**src/rtl/md_issue_ctrl.sv**
```systemverilog
// md_issue_ctrl: issue controller between the E stage and the multiply/divide unit.
// It latches mult/multu/div/divu/mthi/mtlo requests, sends a one-cycle start
// strobe, then watches md_busy with a watchdog counter. mfhi/mflo are answered
// combinationally from the unit's HI/LO. While an operation is in flight, the
// D-stage multiply/divide-class instructions are held by stall.
module md_issue_ctrl #(
  parameter int unsigned MUL_CYC = 5,
  parameter int unsigned DIV_CYC = 10,
  parameter int unsigned SLACK   = 2
) (
  input  logic        clk,
  input  logic        reset,
  input  logic        req_valid,
  input  logic [5:0]  req_funct,
  input  logic [31:0] req_a,
  input  logic [31:0] req_b,
  output logic        req_ready,
  input  logic        d_valid,
  input  logic        d_is_special,
  input  logic [5:0]  d_funct,
  output logic        stall,
  output logic        md_start,
  output logic [5:0]  md_funct,
  output logic [31:0] md_in1,
  output logic [31:0] md_in2,
  input  logic        md_busy,
  input  logic [31:0] md_hi,
  input  logic [31:0] md_lo,
  output logic [31:0] mf_data,
  output logic        done,
  output logic        err
);

  // Watchdog budgets. Each one is the expected busy time plus the allowed slack.
  localparam int unsigned MUL_LOAD = MUL_CYC + SLACK;
  localparam int unsigned DIV_LOAD = DIV_CYC + SLACK;
  localparam int unsigned MAX_LOAD = (MUL_LOAD > DIV_LOAD) ? MUL_LOAD : DIV_LOAD;
  localparam int unsigned CNT_W    = (MAX_LOAD < 2) ? 1 : $clog2(MAX_LOAD + 1);

  localparam logic [CNT_W-1:0] MUL_LOAD_C = CNT_W'(MUL_LOAD);
  localparam logic [CNT_W-1:0] DIV_LOAD_C = CNT_W'(DIV_LOAD);
  localparam logic [CNT_W-1:0] CNT_ONE    = CNT_W'(1);

  // SPECIAL funct codes handled here.
  localparam logic [5:0] F_MFHI  = 6'b010000;
  localparam logic [5:0] F_MTHI  = 6'b010001;
  localparam logic [5:0] F_MFLO  = 6'b010010;
  localparam logic [5:0] F_MTLO  = 6'b010011;
  localparam logic [5:0] F_MULT  = 6'b011000;
  localparam logic [5:0] F_MULTU = 6'b011001;
  localparam logic [5:0] F_DIV   = 6'b011010;
  localparam logic [5:0] F_DIVU  = 6'b011011;

  typedef enum logic [1:0] {
    S_IDLE  = 2'd0,
    S_ISSUE = 2'd1,
    S_WAIT  = 2'd2
  } state_t;

  // Class decoders.
  function automatic logic f_is_md(input logic [5:0] f);
    return (f == F_MULT) || (f == F_MULTU) || (f == F_DIV) || (f == F_DIVU);
  endfunction

  function automatic logic f_is_mt(input logic [5:0] f);
    return (f == F_MTHI) || (f == F_MTLO);
  endfunction

  function automatic logic f_is_mf(input logic [5:0] f);
    return (f == F_MFHI) || (f == F_MFLO);
  endfunction

  function automatic logic f_is_mul(input logic [5:0] f);
    return (f == F_MULT) || (f == F_MULTU);
  endfunction

  state_t           r_state;
  logic [CNT_W-1:0] r_cnt;
  logic             r_first;     // set only during the first WAIT cycle
  logic [5:0]       r_funct;
  logic [31:0]      r_a;
  logic [31:0]      r_b;
  logic             r_md_start;
  logic             r_err;

  logic             w_req_md;
  logic             w_req_mt;
  logic             w_req_mf;
  logic             w_d_class;
  logic             w_busy_path;
  logic [31:0]      w_mf_data;

  assign w_req_md  = req_valid & f_is_md(req_funct);
  assign w_req_mt  = req_valid & f_is_mt(req_funct);
  assign w_req_mf  = req_valid & f_is_mf(req_funct);
  assign w_d_class = d_valid & d_is_special &
                     (f_is_md(d_funct) | f_is_mt(d_funct) | f_is_mf(d_funct));

  // The HI/LO path is busy when an operation is in flight, or when one is
  // being accepted this cycle.
  assign w_busy_path = (r_state != S_IDLE) | w_req_md | w_req_mt;

  // Move-from answers straight from the unit's HI/LO; zero when no mf request is present.
  always_comb begin
    // NOTE: assign a default before any condition, so that no path leaves
    // w_mf_data unassigned and no latch is inferred.
    w_mf_data = '0;
    if (w_req_mf) begin
      w_mf_data = (req_funct == F_MFHI) ? md_hi : md_lo;
    end
  end

  // Issue FSM: accept, one-cycle start strobe, then the watched wait for md_busy.
  always_ff @(posedge clk or negedge reset) begin
    // NOTE: every control and datapath register resets asynchronously, so the
    // outputs are clean while reset is low, even without a clock. Sequential
    // state uses non-blocking assignments only.
    if (!reset) begin
      r_state    <= S_IDLE;
      r_cnt      <= '0;
      r_first    <= 1'b0;
      r_funct    <= '0;
      r_a        <= '0;
      r_b        <= '0;
      r_md_start <= 1'b0;
      r_err      <= 1'b0;
    end else begin
      r_md_start <= 1'b0;
      case (r_state)
        S_IDLE: begin
          // Move-from and unknown functs are accepted here with no state change.
          if (w_req_md | w_req_mt) begin
            r_funct    <= req_funct;
            r_a        <= req_a;
            r_b        <= req_b;
            r_md_start <= 1'b1;
            r_state    <= S_ISSUE;
          end
        end

        S_ISSUE: begin
          if (f_is_md(r_funct)) begin
            r_cnt   <= f_is_mul(r_funct) ? MUL_LOAD_C : DIV_LOAD_C;
            r_first <= 1'b1;
            r_state <= S_WAIT;
          end else begin
            // mthi/mtlo complete in the unit with the start strobe.
            r_state <= S_IDLE;
          end
        end

        S_WAIT: begin
          r_cnt   <= r_cnt - CNT_ONE;
          r_first <= 1'b0;
          if (!md_busy) begin
            // A unit that never reported busy did not take the start.
            if (r_first) begin
              r_err <= 1'b1;
            end
            r_cnt   <= '0;
            r_state <= S_IDLE;
          end else if (r_cnt <= CNT_ONE) begin
            // The budget is used up while the unit is still busy.
            r_err   <= 1'b1;
            r_cnt   <= '0;
            r_state <= S_IDLE;
          end
        end

        default: begin
          r_state <= S_IDLE;
        end
      endcase
    end
  end

  assign req_ready = (r_state == S_IDLE);
  assign md_start  = r_md_start;
  assign md_funct  = r_funct;
  assign md_in1    = r_a;
  assign md_in2    = r_b;
  assign err       = r_err;
  assign mf_data   = w_mf_data;
  assign stall     = w_d_class & w_busy_path;

  // done marks the last WAIT cycle. The first WAIT cycle is excluded, because
  // a drop of md_busy there is reported as an error.
  assign done = (r_state == S_WAIT) & ~r_first & ~md_busy;

endmodule

```
**config.mk**
```make
export PLATFORM = ihp-sg13g2
export DESIGN_NAME = md_issue_ctrl
export DESIGN_NICKNAME = d
export VERILOG_FILES = /design/src/rtl/md_issue_ctrl.sv
export SDC_FILE = /design/constraint.sdc
export NUM_CORES = 1
export LEC_CHECK = 0
export BUFFER_PORTS_ARGS = -buffer_cell sg13g2_buf_2
export CAP_MARGIN = 40
export CORE_MARGIN = 25
export CORE_UTILIZATION = 25
export DETAILED_ROUTE_END_ITERATION = 8
export SYNTH_ARGS = -nofsm -noshare
export SYNTH_HDL_FRONTEND = slang
export SYNTH_SLANG_ARGS = --single-unit
```
**constraint.sdc**
```tcl
create_clock -name clk -period 2.2 [get_ports clk]
set_input_delay 0.44 -clock clk [delete_from_list [all_inputs] [get_ports clk]]
set_output_delay 0.44 -clock clk [all_outputs]
set_load 0.01 [all_outputs]
```
==> results of run 1 <==
-- cells by family after synthesis --
group	share of synthesized area (%)
buffers and inverters	6.685
multiplexers	18.78
flip-flops	58.92
AND/OR/NAND/NOR	5.995
AO/OA/AOI/OAI	9.613
-- metrics by stage --
stage / setup WS, ns / total power, mW
after floorplan: 0.6768 / 2.747
after global placement: 0.3520 / 3.169
after detailed placement: 0.3166 / 3.186
after CTS: 0.3116 / 4.762
after global routing: 0.1762 / 4.878
final: 0.3182 / 4.713
-- layer usage --
layer,vias up,global-route usage [%],part of all wire [%]
Metal3,36,11.14,54
Metal2,1522,11.99,45
Metal4,2,0,0.55
Metal5,-,0,0.070
Metal1,1701,-,-
-- synthesized netlist by cell type --
| cell | count |
|---|---|
| a21o_1 | 1 |
| a21oi_1 | 33 |
| a22oi_1 | 1 |
| and2_1 | 2 |
| buf_1 | 9 |
| buf_8 | 8 |
| dfrbpq_1 | 79 |
| inv_1 | 34 |
| mux2_1 | 68 |
| nand2_1 | 2 |
| nand2b_1 | 4 |
| nand2b_2 | 1 |
| nand3_1 | 4 |
| nand3b_1 | 1 |
| nand4_1 | 4 |
| nor2_1 | 5 |
| nor2b_1 | 4 |
| nor3_1 | 4 |
| nor3_2 | 1 |
| nor4_2 | 1 |
| o21ai_1 | 34 |
| or2_1 | 5 |
| or3_1 | 2 |
-- power groups by stage --
stage	Combinational, mW	Sequential, mW	Clock (mW)
floorplan	0.216	2.53	0
global placement	0.693	2.48	0
detailed placement	0.699	2.49	0
CTS	0.705	2.47	1.58
global route	0.747	2.49	1.64
finish	0.693	2.47	1.55
-- final timing paths --
kind                                        start                      to  slack, ns
min reg2reg                       err$_DFFE_PN0P_         err$_DFFE_PN0P_       0.29
max reg2reg                r_state[0]$_DFFE_PN0P_  md_in2[22]$_DFFE_PN0P_       1.07
min                               err$_DFFE_PN0P_         err$_DFFE_PN0P_       0.29
min in group asynchronous                   reset  md_in1[16]$_DFFE_PN0P_       0.50
max                                  req_funct[5]             mf_data[14]       0.32
max in group asynchronous                   reset   md_in2[0]$_DFFE_PN0P_       1.18
-- sequential cells by signal (all words and copies together) (netlist names) --
| name | cells |
|---|---|
| err | 1 |
| r_cnt | 4 |
| r_first | 1 |
| md_funct | 6 |
| r_state | 2 |
| md_start | 1 |
| md_in2 | 32 |
| md_in1 | 32 |
-- cell type report --
| cell class | instances | area [um2] |
|---|---|---|
| Clock inverter | 1 | 5.443 |
| Multi-Input combinational cell | 177 | 2259 |
| Fill cell | 1583 | 15940 |
| Timing Repair Buffer | 290 | 2593 |
| Inverter | 34 | 185.1 |
| Clock buffer | 17 | 749.3 |
| Sequential cell | 79 | 3870 |
==> metrics.txt, run 1 <==
DR pass1 iterations=4; area of the core region=25,600 um2; failing checks=fanout limit; syn nets=around 450; Post-Syn Area=approximately 6600 um2; PwrDens=487.8 nW/um2; die width=around 210 um; DP Wirelength=17,180 um; Min-Delay Path Depth=1; fin crit period=1.882 ns; die height=about 210 um; WL Metal2=roughly 9000 um; CP delay by family, top=simple AND/OR/NAND/NOR gates; diodes inserted=0; gr usage total=under 10%; final worst-path cycle share=a little under nine tenths; count of cell types in the netlist=23; TNS Setup=0 ns; NetSw=0.8705 mW; RSZ-0062 raised after global routing=false; Warnings, synthesis=1; Area after DPL=a little under 9000 um2; Initial DRC Count=101; post-synthesis sequential area ratio=58.92%; leading post-synthesis cells by cell area=dfrbpq_1 59%, mux2_1 19%, o21ai_1 4.7%, a21oi_1 4.6%, buf_8 2.9%; GRT overflow=0; cts hold-fix bufs=0; Req. time, crit path=roughly 1.8 ns; GP Congestion=just over 0.6; CP max stage delay=~0.28 ns; sequential share of power=around 52%; area share of the largest cell type after synthesis=58.92%; Internal=3.841 mW; CTS tree=done; initial antenna violation count=0; max-fanout violation count=1; TritonCTS buffer count=17; number of max-cap violations=0; Worst-path clk slew=approximately 0.030 ns; Cells after Synth=approximately 300; Crit Path Max Fanout=8; worst-path cell chain=buf_2 > nand2b_2 > nand2b_1 > nor3_1 > buf_1 > a21oi_1 > buf_2; proportion of layout cells with a drive suffix above 1=between 40% and 50%; Least-Margin Pin Slew=between 0.3 and 0.4 ns; worst hold path type=register to register; Die ar.=around 45,000 um2; WP data arrival=1.44 ns; WHS=0.2866 ns; R2R depth=4; post_cts resized=0; vias post-DR=between 3,000 and 4,000; Sw Ratio=~18%; commonest cells after routing, fill and taps aside=256 x buf_2, 79 x dfrbpq_1, 68 x mux2_1; CTS H-tree depth=4; final hold vios=0; CP max-delay cell=nor3_1; worst vdd ir=between 6 and 7 mV; Seq cells post-synth=a little under 80; leading area contributor after synthesis=dfrbpq_1; first-pass GRT wire length=28,260 um; Area Overhead vs Synth=47.10%; outcome=complete, but fails checks; # setup viols final=0; Finished Core Util=between 30% and 40%; fin cells=between 500 and 600; Metal3 wire len=10,910 um; Comb pwr share=between 10% and 20%; Detail Route Antenna Nets=0; DR DRC count=0; n_taps=0; Worst slew margin=between 80% and 90%; clock latency on the worst-skew pair=approximately 0.3 ns; Worst Setup End Kind=output pin; # nets final=between 700 and 800; Post-Route WL=roughly 20,000 um; most common library cell in the layout ignoring fill and taps=buf_2; placed insts=580; postcts setup bufs=0; P_leak=1075 nW; Crit Path Class=input pin to output pin; Final Instance Area=9662 um2; Clock Sinks=between 70 and 80; Clock Path Buffers=2; final clock skew=between 0.01 and 0.015 ns; WL Metal4=111 um; Avg Synthesized Cell Area=between 20 and 25 um2; Clk pwr share=roughly a third; Vias/cell=5.453; Worst Path Buf+Inv=3; Rows=42; Top cell by count, worst path=buf_2; Crit path depth=7; Fmax achieved=between 0.5 and 0.6 GHz; vias in the first global route=3,612; Setup crit start kind=input pin; root buf cell=buf_8; DR WL/cell=33.58 um; largest net degree at the start of global routing=17; Initial Utilization=25.65%; max-slew violation count=0; Port Buf Inserts=~250; num ports=253
No activity file was read; power rests on OpenSTA's default activity.
==> run 2, diff against run 1 <==
- clock period: 2.2 -> 2.1 ns (I/O delays scaled with it)
==> metrics.txt, run 2 (synthesized netlist as in run 1, its figures left out) <==
die width=212.1 um (unchanged); Metal3 wire len=10,680 um (-2.1%); TNS Setup=0 ns (unchanged); final worst-path cycle share=approximately 95%; worst vdd ir=4.833 mV (-26%); multi-input logic area=2259 um2 (unchanged); final clock skew=0.006122 ns (-0.005749 ns); failing checks=fanout limit; Initial DRC Count=152 (+50%); Worst-path clk slew=0.03 ns (about the same); largest net degree at the start of global routing=17 (unchanged); max-slew violation count=0 (unchanged); most common library cell in the layout ignoring fill and taps=buf_2; CTS H-tree depth=4 (unchanged); num ports=253 (unchanged); first-pass GRT wire length=28,670 um (+1.5%); Rows=42 (unchanged); CTS tree=done; Detail Route Antenna Nets=0 (unchanged); # setup viols final=0 (unchanged); GRT overflow=0 (unchanged); DR DRC count=0 (unchanged); WL Metal4=154 um (+39%); PwrDens=512.2 nW/um2 (+5.0%); WL Metal2=9360 um (+3.5%); final hold vios=0 (unchanged); cts hold-fix bufs=0 (unchanged); Vias/cell=5.455 (about the same); number of max-cap violations=0 (unchanged); fin crit period=around 2.0 ns; root buf cell=buf_8; WHS=0.2858 ns (-0.0007780 ns); Initial Utilization=25.65% (unchanged); Crit Path Max Fanout=8 (unchanged); clock latency on the worst-skew pair=0.29 ns (about the same); DP Wirelength=17,160 um (-0.11%); RSZ-0062 raised after global routing=false; outcome=complete, but fails checks; DR WL/cell=33.94 um (+1.1%); postcts setup bufs=0 (unchanged); Post-Route WL=20,190 um (+0.55%); vias in the first global route=3,566 (-1.3%); Total Power=4.930 mW (+4.6%); TritonCTS buffer count=17 (unchanged); area of the core region=25,600 um2 (unchanged); Clock Sinks=79 (unchanged); Clock Path Buffers=2 (unchanged); Area Overhead vs Synth=46.55%; n_taps=0 (unchanged); proportion of layout cells with a drive suffix above 1=46.72% (+0.23 points); Least-Margin Pin Slew=0.3601 ns (-0.0008605 ns); register area=3870 um2 (unchanged); # nets final=742 (-0.40%); max-fanout violation count=1 (unchanged); P_leak=1070 nW (-0.38%); gr usage total=5.885% (+0.11 points); fin cells=595 (-0.50%); Die ar.=44,980 um2 (unchanged); Worst Setup End Kind=output pin; Worst slew margin=85.64% (about the same); GP Congestion=0.6163 (-1.2%); DR pass1 iterations=4 (unchanged); Setup crit start kind=input pin; diodes inserted=0 (unchanged); commonest cells after routing, fill and taps aside=257 x buf_2, 79 x dfrbpq_1, 68 x mux2_1; Crit Path Class=input pin to output pin; placed insts=577 (-0.52%); initial antenna violation count=0 (unchanged); Port Buf Inserts=249 (unchanged); fillers=1,607 (+1.5%); Fmax achieved=around 0.5 GHz; WP data arrival=1.57 ns (+0.13 ns); vias post-DR=3,246 (-0.46%); post_cts resized=0 (unchanged); worst hold path type=register to register; die height=212.1 um (unchanged); Req. time, crit path=1.68 ns (-0.08 ns)
-- run 2: cell types whose count changed in the layout (fill, tap and decap cells not counted), sizes merged --
cell and change:
buf -3
-- run 2: cell type report --
type | count | share of cell area, %
clock inverters | 1 | 0.05655
inverters | 34 | 1.923
repair buffers | 287 | 26.56
flip-flops and latches | 79 | 40.21
multi-input cells | 177 | 23.47
clock buffers | 17 | 7.785
-- run 2: metal layers --
metal,global-route usage [%],part of all wire [%],vias up
Metal3,10.91,53,36
Metal4,0.01949,0.76,0
Metal5,0,0,-
Metal1,-,-,1698
Metal2,12.75,46,1512
-- run 2: stage by stage --
step	instance area, um2	util, %	setup slack, ns
after global placement	8863	34.62	0.2884
after global routing	9625	37.59	0.008497
after detailed placement	8871	34.64	0.1293
final	9625	37.59	0.1063
after floorplan	6568	-	0.6168
after CTS	9625	37.59	0.1300
-- run 2: power by group --
part / internal (mW) / switching [mW] / total, mW
registers: 2.48 / 0.117 / 2.59
clock network: 1.14 / 0.475 / 1.62
logic: 0.407 / 0.314 / 0.721
total: 4.02 / 0.906 / 4.93
-- run 2: worst paths after layout --
path | cells after the start | startpoint | endpoint | slack (ns)
worst max-delay path | 8 | req_funct[5] | mf_data[2] | 0.11
max in group asynchronous | 4 | reset | md_in2[1]$_DFFE_PN0P_ | 1.16
worst max register to register | 5 | r_state[1]$_DFFE_PN0P_ | md_in2[24]$_DFFE_PN0P_ | 0.98
min in group asynchronous | 2 | reset | md_in1[25]$_DFFE_PN0P_ | 0.45
worst min-delay path | 1 | err$_DFFE_PN0P_ | err$_DFFE_PN0P_ | 0.29
worst min register to register | 1 | err$_DFFE_PN0P_ | err$_DFFE_PN0P_ | 0.29
-- run 2: critical path, stage by stage --
cell and delay, ns:
buf_2 0.06, nand2b_2 0.13, nor2_1 0.30, buf_2 0.19, buf_1 0.18, o21ai_1 0.09, a21oi_1 0.09, buf_2 0.11
==> run 3, diff against run 2 <==
- BUFFER_PORTS_ARGS: -buffer_cell sg13g2_buf_2 -> not set
- DONT_BUFFER_PORTS: not set -> 1
==> metrics.txt, run 3 (synthesized netlist as in run 1, its figures left out) <==
die height=212.1 um (unchanged); Fmax achieved=0.5330 GHz (+6.3%); Setup crit start kind=input pin; GRT overflow=0 (unchanged); TritonCTS buffer count=17 (unchanged); Clock Sinks=79 (unchanged); fin crit period=1.876 ns (-0.1175 ns); fillers=1,645 (+2.4%); RSZ-0062 raised after global routing=false; # nets final=511 (-31%); vias in the first global route=2,734 (-23%); gr usage total=5.112% (-0.77 points); DR WL/cell=48.38 um (+43%); WP data arrival=1.46 ns (-0.11 ns); P_leak=1182 nW (+10%); CTS tree=done; Crit Path Class=input pin to output pin; root buf cell=buf_8; DR DRC count=0 (unchanged); commonest cells after routing, fill and taps aside=79 x dfrbpq_1, 68 x mux2_1, 35 x inv_1; Initial DRC Count=126 (-17%); WL Metal4=219 um (+42%); WHS=0.2349 ns (-0.05090 ns); Worst slew margin=85.54% (-0.099 points); diodes inserted=0 (unchanged); first-pass GRT wire length=24,540 um (-14%); final hold vios=0 (unchanged); Crit Path Max Fanout=8 (unchanged); Rows=42 (unchanged); Internal=3.798 mW (-5.6%); worst vdd ir=2.430 mV (-50%); failing checks=fanout limit; postcts setup bufs=0 (unchanged); largest net degree at the start of global routing=80 (+63); proportion of layout cells with a drive suffix above 1=15.11% (-32 points); Die ar.=44,980 um2 (unchanged); Sw Ratio=17.60% (-0.78 points); Clk pwr share=35.2% (+2.4 points); Post-Route WL=17,610 um (-13%); n_taps=0 (unchanged); TNS Setup=0 ns (unchanged); WL Metal2=7942 um (-15%); PwrDens=607.6 nW/um2 (+19%); num ports=253 (unchanged); clock latency on the worst-skew pair=0.29 ns (about the same); area of the core region=25,600 um2 (unchanged); number of max-cap violations=0 (unchanged); Least-Margin Pin Slew=0.3626 ns (+0.002478 ns); outcome=complete, but fails checks; initial antenna violation count=0 (unchanged); Worst Setup End Kind=output pin; CTS H-tree depth=4 (unchanged); most common library cell in the layout ignoring fill and taps=dfrbpq_1; Vias/cell=6.951 (+27%); DP Wirelength=14,820 um (-14%); Initial Utilization=25.65% (unchanged); Comb pwr share=5.7% (-8.9 points); GP Congestion=0.6530 (+6.0%); Port Buf Inserts=0 (-100%); post_cts resized=0 (unchanged); cts hold-fix bufs=0 (unchanged); # setup viols final=0 (unchanged); max-fanout violation count=1 (unchanged); NetSw=0.8115 mW (-10%); final clock skew=0.01207 ns (+0.005950 ns); worst hold path type=input pin to asynchronous set/reset pin; Area Overhead vs Synth=15.52%; max-slew violation count=0 (unchanged); Worst-path clk slew=0.03 ns (about the same); Metal3 wire len=9449 um (-12%); DR pass1 iterations=4 (unchanged); final worst-path cycle share=89.34% (-5.6 points); sequential share of power=59.1% (+6.5 points); Req. time, crit path=1.68 ns (about the same); die width=212.1 um (unchanged); vias post-DR=2,530 (-22%); Clock Path Buffers=2 (unchanged); Detail Route Antenna Nets=0 (unchanged)
run 3: cell count changes in the layout (fill, tap and decap cells not counted), sizes merged:
| cell | change |
|---|---|
| buf | -231 |
run 3: per-layer routing:
metal / part of all wire (%) / vias up / GRT usage (%)
Metal2: 45 / 1234 / 10.87
Metal1: - / 1235 / -
Metal5: 0 / - / 0
Metal4: 1.2 / 0 / 0.01949
Metal3: 54 / 61 / 9.637
run 3: metrics by stage:
step	total power [mW]	utilization, %	worst slack [ns]	cell area [um2]	instances
6_report	4.611	29.63	0.2238	7588	364
2_1_floorplan	2.877	-	0.6168	6568	307
3_3_place_gp	3.003	26.69	0.3254	6833	346
3_5_place_dp	3.020	26.69	0.2531	6833	346
4_1_cts	4.667	29.63	0.2495	7588	364
5_1_grt	4.773	29.63	0.1176	7588	364
run 3: final timing paths:
kind                                                 to                   start  slack [ns]  cells past startpoint
worst max-delay path                        mf_data[22]            req_funct[2]        0.22                      7
worst min-delay path             md_in2[17]$_DFFE_PN0P_                   reset        0.23                      0
max in group asynchronous         md_in1[8]$_DFFE_PN0P_                   reset        1.77                      0
worst max register to register   md_in2[31]$_DFFE_PN0P_  r_state[1]$_DFFE_PN0P_        0.86                      6
worst min register to register      r_first$_DFFE_PN0P_     r_first$_DFFE_PN0P_        0.33                      2
min in group clk                md_funct[1]$_DFFE_PN0P_            req_funct[1]        0.25                      1
run 3: layout make-up:
class / count / area [um2] / area share (%)
timing repair buffer: 56 / 518.9 / 6.839
multi-input combinational: 177 / 2259 / 29.77
inverter: 34 / 185.1 / 2.439
clock inverter: 1 / 5.443 / 0.07174
clock buffer: 17 / 749.3 / 9.876
sequential: 79 / 3870 / 51.00
run 3: power groups by stage:
| stage | sequential [mW] | clock, mW | combinational [mW] |
|---|---|---|---|
| 2_1_floorplan | 2.65 | 0 | 0.226 |
| 3_3_place_gp | 2.75 | 0 | 0.252 |
| 3_5_place_dp | 2.76 | 0 | 0.261 |
| 4_1_cts | 2.74 | 1.66 | 0.267 |
| 5_1_grt | 2.76 | 1.72 | 0.292 |
| 6_report | 2.73 | 1.62 | 0.264 |
run 3: worst max-delay path, stage by stage:
cell and delay, ns:
nand2b_1 0.09, nor4_2 0.23, buf_1 0.22, buf_1 0.20, o21ai_1 0.08, a21oi_1 0.10, buf_2 0.11
